### src/rtl/seq_detect_param.sv
// Parameterised serial pattern detector with overlap control and a saturating match counter.
// A pattern is loaded by strobe; detection runs IDLE -> FILL -> HUNT on valid input bits.
module seq_detect_param #(
  parameter int unsigned PAT_W = 6,
  parameter int unsigned CNT_W = 8
) (
  input  logic             clk,
  input  logic             rst,
  input  logic             in,
  input  logic             in_valid,
  input  logic             load,
  input  logic [PAT_W-1:0] pat_in,
  input  logic             overlap,
  input  logic             clr_cnt,
  output logic             match,
  output logic [CNT_W-1:0] match_cnt,
  output logic             armed
);

  localparam int unsigned        FillW    = $clog2(PAT_W + 1);
  localparam logic [FillW-1:0]   FillFull = FillW'(PAT_W);
  localparam logic [CNT_W-1:0]   CntMax   = {CNT_W{1'b1}};

  typedef enum logic [1:0] {
    StIdle = 2'd0,
    StFill = 2'd1,
    StHunt = 2'd2
  } state_e;

  state_e             state_q, state_d;
  logic [PAT_W-1:0]   pat_q, pat_d;
  logic [PAT_W-1:0]   hist_q, hist_d, hist_shift;
  logic [FillW-1:0]   fill_q, fill_d, fill_inc;
  logic [CNT_W-1:0]   cnt_q, cnt_d;
  logic               match_q, armed_q;
  logic               hit;

  always_comb begin
    state_d    = state_q;
    pat_d      = pat_q;
    hist_d     = hist_q;
    fill_d     = fill_q;
    hit        = 1'b0;
    hist_shift = (hist_q << 1) | {{(PAT_W-1){1'b0}}, in};
    // fill saturates at PAT_W once the window is full
    fill_inc   = (fill_q == FillFull) ? fill_q : fill_q + 1'b1;

    if (load) begin
      pat_d   = pat_in;
      hist_d  = '0;
      fill_d  = '0;
      state_d = StFill;
    end else begin
      case (state_q)
        StIdle: ;
        StFill, StHunt: begin
          if (in_valid) begin
            hist_d = hist_shift;
            fill_d = fill_inc;
            if (fill_inc == FillFull) begin
              state_d = StHunt;
              if (hist_shift == pat_q) begin
                hit = 1'b1;
                if (!overlap) begin
                  hist_d  = '0;
                  fill_d  = '0;
                  state_d = StFill;
                end
              end
            end
          end
        end
        default: state_d = StIdle;
      endcase
    end

    cnt_d = cnt_q;
    if (hit) begin
      if (clr_cnt)             cnt_d = {{(CNT_W-1){1'b0}}, 1'b1};
      else if (cnt_q != CntMax) cnt_d = cnt_q + 1'b1;
    end else if (clr_cnt) begin
      cnt_d = '0;
    end
  end

  always_ff @(posedge clk) begin
    if (rst) begin
      state_q <= StIdle;
      pat_q   <= '0;
      hist_q  <= '0;
      fill_q  <= '0;
      cnt_q   <= '0;
      match_q <= 1'b0;
      armed_q <= 1'b0;
    end else begin
      state_q <= state_d;
      pat_q   <= pat_d;
      hist_q  <= hist_d;
      fill_q  <= fill_d;
      cnt_q   <= cnt_d;
      match_q <= hit;
      armed_q <= (state_d == StHunt);
    end
  end

  assign match     = match_q;
  assign match_cnt = cnt_q;
  assign armed     = armed_q;

endmodule

### config.mk
export PLATFORM = asap7
export DESIGN_NAME = seq_detect_param
export DESIGN_NICKNAME = d
export VERILOG_FILES = /design/src/rtl/seq_detect_param.sv
export SDC_FILE = /design/constraint.sdc
export NUM_CORES = 1
export LEC_CHECK = 0
export ABC_AREA = 1
export BUFFER_PORTS_ARGS = -buffer_cell BUFx2_ASAP7_75t_R
export CAP_MARGIN = 20
export CORE_MARGIN = 1.5
export CORE_UTILIZATION = 55
export CORNER = BC
export CTS_CLUSTER_DIAMETER = 15
export CTS_CLUSTER_SIZE = 24
export DETAILED_ROUTE_END_ITERATION = 6
export PLACE_DENSITY_LB_ADDON = 0.3
export SYNTH_ARGS = -nofsm -noshare
export SYNTH_HDL_FRONTEND = slang
export SYNTH_SLANG_ARGS = --single-unit
### constraint.sdc
# times in ps, capacitances in fF
create_clock -name clk -period 250 [get_ports clk]
set_input_delay 25 -clock clk [delete_from_list [all_inputs] [get_ports clk]]
set_output_delay 25 -clock clk [all_outputs]
set_load 5 [all_outputs]
# [Word level (Yosys, flattened, before mapping)]
# Cells that the tools add are included.
[classes] addsub=2 n_mul=0 div_mod_pow=0 order_cmp=0 n_eq_ne=7 n_shift=0 muxes=22 n_bitwise=1 n_reduce_logical=7
[op_table] cell="$mux 8" n=4
[op_table] cell="$mux 5" n=3
[op_table] cell="$mux 3" n=4
[op_table] cell="$mux 2" n=5
[op_table] cell="$add 8x1->8 const B" n=1
[op_table] cell="$ne 8x8->1 const B" n=1
[op_table] cell="$eq 3x3->1 const B" n=2
[op_table] cell="$eq 6x6->1" n=1
[op_table] cell="$or 6x1->6" n=1
[op_table] cell="$mux 1" n=5
[op_table] cell="$eq 2x2->1 const B" n=2
[op_table] cell="$pmux 2 s2" n=1
[op_table] cell="$reduce_and 2->1" n=2
[op_table] cell="$reduce_bool 2->1" n=2
[op_table] cell="$reduce_or 2->1" n=2
[op_table] cell="$add 3x1->3 const B" n=1
[op_table] cell="$eq 2x1->1 const B" n=1
[op_table] cell="$logic_not 2->1" n=1
[totals] regBits=26 latch_bits=0 mem_bits_rw=0 mem_bits_ro=0 n_memories=0

# [Logic depth before layout (Yosys ltp)]
[logic_depth] depth_word=9 ltp_mapped=7 ltp_nobuf=7

# [Worst setup path after synthesis]
# No wires, ideal clock.
[synth_path] kind="register to register" from="register fill_q[0]" to="register cnt_q[0] (netlist: match_cnt[0])" setup_time_ps=14.0 t_arrival_ps=172.0 required_time_ps=236.0 setup_slack_ps=64.0 stages_incl_launch_ff=8 cell_sequence="DFFHQNx1 > XNOR2x2 > NOR3x2 > NAND2x2 > NOR2x2 > AOI21x1 > NAND2x1 > AOI21x1"
[synth_between] elab_chain_cells=9 word_cells_on_any_way=11 classes_between="add/sub (1); eq/ne (2); mux (6); reduce/logical (2)"
[synth_lines] element="start: declaration" line="33" source="logic [FillW-1:0] fill_q, fill_d, fill_inc;"
[synth_lines] element="start signal: assignment" line="99" source="fill_q <= fill_d;"
[synth_lines] element="$add 3x1->3 or $eq 3x3->1 (tied branches)" line="46" source="fill_inc = (fill_q == FillFull) ? fill_q : fill_q + 1'b1;"
[synth_lines] element="$mux 3 (*)" line="46"
[synth_lines] element="$eq 3x3->1 (*)" line="60" source="if (fill_inc == FillFull) begin"
[synth_lines] element="$mux 1 (*)" line="60"
[synth_lines] element="$mux 1 (*)" line="57" source="if (in_valid) begin"
[synth_lines] element="$mux 1 (*)" line="54" source="case (state_q)"
[synth_lines] element="$mux 1 (*)" line="48" source="if (load) begin"
[synth_lines] element="$reduce_bool 2->1 (no line)"
[synth_lines] element="$reduce_and 2->1 (no line)"
[synth_lines] element="end signal: assignment" line="100" source="cnt_q <= cnt_d;"
[synth_lines] element="end: declaration" line="34" source="logic [CNT_W-1:0] cnt_q, cnt_d;"
# Mark *: on every way between the ends. The rest lies on a longest branch, timed or not.
# A chain may end at the register's enable or synchronous reset.

# [Final worst setup path]
[layout_path] from="register hist_q[0]" to="register cnt_q[0] (netlist: match_cnt[0])"
[layout_between] elab_chain_cells=9 word_cells_on_any_way=10 classes_between="eq/ne (1); mux (6); bitwise (1); reduce/logical (2)"
[layout_lines] element="start: declaration" line="32" source="logic [PAT_W-1:0] hist_q, hist_d, hist_shift;"
[layout_lines] element="start signal: assignment" line="98" source="hist_q <= hist_d;"
[layout_lines] element="$or 6x1->6 (*)" line="44" source="hist_shift = (hist_q << 1) | {{(PAT_W-1){1'b0}}, in};"
[layout_lines] element="$eq 6x6->1 (*)" line="62" source="if (hist_shift == pat_q) begin"
[layout_lines] element="$mux 1 (*)" line="62"
[layout_lines] element="$mux 1 (*)" line="60"
[layout_lines] element="$mux 1 (*)" line="57"
[layout_lines] element="$mux 1 (*)" line="54"
[layout_lines] element="$mux 1 (*)" line="48"
[layout_lines] element="$reduce_bool 2->1 (no line)"
[layout_lines] element="$reduce_and 2->1 (no line)"
# Marked as above.

==> flow_metrics.env <==
export IMPL_total_power_mw=0.293
export IMPL_critical_path_max_fanout=8
export IMPL_timing_fmax_mhz=4920
export IMPL_yosysTopAreaCell="DFFHQNx1"
export IMPL_relSlewSlack_pct=75.9
export IMPL_rsz0062_at_grt="false"
export IMPL_mappedNetlistArea_um2=20.6
export IMPL_skew_ps=4.08
export IMPL_grt_first_pass_wirelength_um=583
export IMPL_fin_nets=190
export IMPL_gp_congestion=0.477
export IMPL_post_drt_wl_per_cell_um=1.54
export IMPL_path_cells="XOR2x1, NOR2x1, NAND3x2, NOR2x2, AOI21x1, NAND2x1, AOI21x1"
export IMPL_numCtsBuffers=3
export IMPL_die_w_um=9.12
export IMPL_ioPinCount=23
export IMPL_io_buffers=22
export IMPL_startpoint_type="flip-flop"
export IMPL_die_area_um2=83.1
export IMPL_worstReg2RegStart="hist_q[0]"
export IMPL_grt_overflow=0
export IMPL_initial_core_util_pct=56.8
export IMPL_status="complete, no violations"
export IMPL_drc=0
export IMPL_worstHoldPathType="primary input to flip-flop"
export IMPL_fin_setup_tns_ps=0
export IMPL_cts_hold_buffers=0
export IMPL_synth_seq_cells=25
export IMPL_grt_max_degree=15
export IMPL_min_period_over_period_pct=81.2
export IMPL_postCtsSetupBuffers=0
export IMPL_critical_path_class="flip-flop to flip-flop"
export IMPL_leakage_nw=13.7
export IMPL_max_stage_delay_ps=52
export IMPL_pwr_density_cell_mw_per_mm2=12400
export IMPL_ant_nets=0
export IMPL_synth_area_per_cell_um2=0.134
export IMPL_crit_slowest_cell="DFFHQNx1"
export IMPL_area_growth_pct=14.8
export IMPL_synth_warnings=1
export IMPL_synthesis_nets=167
export IMPL_synth_top_area_share_pct=35.4
export IMPL_htreeDepth=1
export IMPL_drt_m2_wl_um=137
export IMPL_routed_top_layer="M5"
export IMPL_diodes=0
export IMPL_crit_path_frequent_cell="AOI21x1"
export IMPL_totalWireLength_um=338
export IMPL_ys_seq_area_share_pct=35.4
export IMPL_core_area_um2=36.2
export IMPL_worst_slew_pin_slew_ps=77.0
export IMPL_min_period_ps=203
export IMPL_vias=1321
export IMPL_clk_pin_slew_ps=33
export IMPL_yosysUniqueCellTypes=25
export IMPL_yosysMostFrequentCell="DFFHQNx1"
export IMPL_worst_r2r_setup_slack_ps=47
export IMPL_ctsResizeCount=0
export IMPL_m4_length_um=22
export IMPL_worstPathRequired_ps=275
export IMPL_final_seq_area_um2=7.29
export IMPL_hold_viol=0
export IMPL_cap_viol_max_count=0
export IMPL_hold_depth=2
export IMPL_hold_end="pat_q[2]"
export IMPL_rows=22
export IMPL_hp_start="pat_in[2]"
export IMPL_drive_gt1_share_pct=28.4
export IMPL_synth_cells=154
export IMPL_setup_viol_count_final=0
export IMPL_synthTopCellsByCount="DFFHQNx1 (25), INVx1 (19), NAND2x1 (19), AOI21x1 (15), AO21x1 (14)"
export IMPL_clk_path_buf_depth=2
export IMPL_cts_tree="done"
export IMPL_drv_slew=0
export IMPL_drtIter0Drc=18
export IMPL_first_pass_iters=2
export IMPL_yosys_top_cells_area="DFFHQNx1 (35%), AOI21x1 (8.5%), NAND2x1 (8.1%)"
export IMPL_insertion_delay_ps=38
export IMPL_cts_sinks=25
export IMPL_root_buffer="BUFx2"
export IMPL_peakVddDrop_mv=3.79
export IMPL_ys_async_sr_fraction_pct=0
export IMPL_routed_wl_m3_um=158
export IMPL_multi_input_area_um2=12.1
export IMPL_arrival_ps=228
export IMPL_detailed_place_hpwl_um=276
export IMPL_die_h_um=9.12
export IMPL_critPathCaptureType="flip-flop"
export IMPL_final_area_um2=23.6
export IMPL_reg2reg_depth=7
export IMPL_fill_cells=192
export IMPL_yosys_most_used_dff="DFFHQNx1"
export IMPL_first_global_vias=1336
export IMPL_r2r_end="match_cnt[0]"
export IMPL_viasPerCell=6.00
export IMPL_track_usage_pct=5.56
export IMPL_placed_area_um2=23.2
==> critical path, delay by kind of cell, from the launching register on <==
| kind | cells | cell delay [ps] |
|---|---|---|
| compound gates | 2 | 40 |
| xor+xnor | 1 | 20 |
| flops | 1 | 52 |
| simple gates | 4 | 76 |
==> layer usage <==
metal | GRT usage, % | vias to the layer above
M1 | - | 544
M2 | 11.7 | 709
M3 | 10.9 | 50
M4 | 2.14 | 18
M5 | 2.33 | 0
M6 | 0 | 0
M7 | 0 | -
==> how the worst max path moves through the flow <==
stage | from | endpoint | slack, ps
global placement | fill_q[0] | match_cnt[5] | 57
floorplan | fill_q[0] | match_cnt[0] | 64
CTS | hist_q[0] | match_cnt[0] | 50
detailed placement | fill_q[0] | match_cnt[0] | 53
finish | hist_q[0] | match_cnt[0] | 47
global route | hist_q[0] | match_cnt[0] | 39
==> state kept, by name, indices dropped and copies added, names as in the netlist <==
signal,cells
match_cnt,8
pat_q,6
hist_q,5
fill_q,3
state_q,2
match,1
==> placed cells by master, fill, tap and decap left out, drive strengths merged <==
cell / netlist / final
AND2: 1 / 1
AND3: 1 / 1
AND4: 1 / 1
AO21: 14 / 14
AOI21: 15 / 15
AOI221: 1 / 1
BUF: 4 / 26
DFFHQN: 25 / 25
INV: 20 / 20
NAND2: 20 / 20
NAND3: 5 / 5
NOR2: 14 / 14
NOR3: 1 / 1
OA21: 1 / 1
OA211: 8 / 8
OAI21: 5 / 5
OR3: 1 / 1
OR4: 4 / 4
XNOR2: 3 / 3
XOR2: 10 / 10
==> through the flow <==
stage | std cells | utilization (%) | hold slack [ps] | worst slack, ps
detailed placement | 216 | 63.9 | 36.3 | 52.7
CTS | 220 | 65.2 | 3.79 | 49.6
global route | 220 | 65.2 | 2.87 | 39.1
global placement | 216 | 63.9 | 36.4 | 56.7
finish | 220 | 65.2 | 4.12 | 46.9
floorplan | 154 | - | 33.1 | 64.0
==> where the power goes <==
| part | total, mW | switching (mW) | leakage, nW | internal (mW) |
|---|---|---|---|---|
| clock | 0.0909 | 0.0473 | 0.359 | 0.0437 |
| combinational | 0.0427 | 0.0245 | 9.29 | 0.0182 |
| sequential | 0.160 | 0.00508 | 4.08 | 0.155 |
| total | 0.293 | 0.0768 | 13.7 | 0.217 |
==> cell type report <==
type                            count  share of cell area, %
Inverter                           20                   3.77
Multi-Input combinational cell    105                   51.2
Clock buffer                        4                   1.91
Sequential cell                    25                   30.9
Timing Repair Buffer               22                   6.79
Tap cell                           44                   5.43
==> logic make-up after synthesis <==
family,after synthesis,share of synthesized area (%)
AO/OA/AOI/OAI,44,23.3
XOR/XNOR,13,10.5
buffers and inverters,24,5.74
flip-flops,25,35.4
AND/OR/NAND/NOR,48,25.0
No activity file was read; power rests on OpenSTA's default activity.
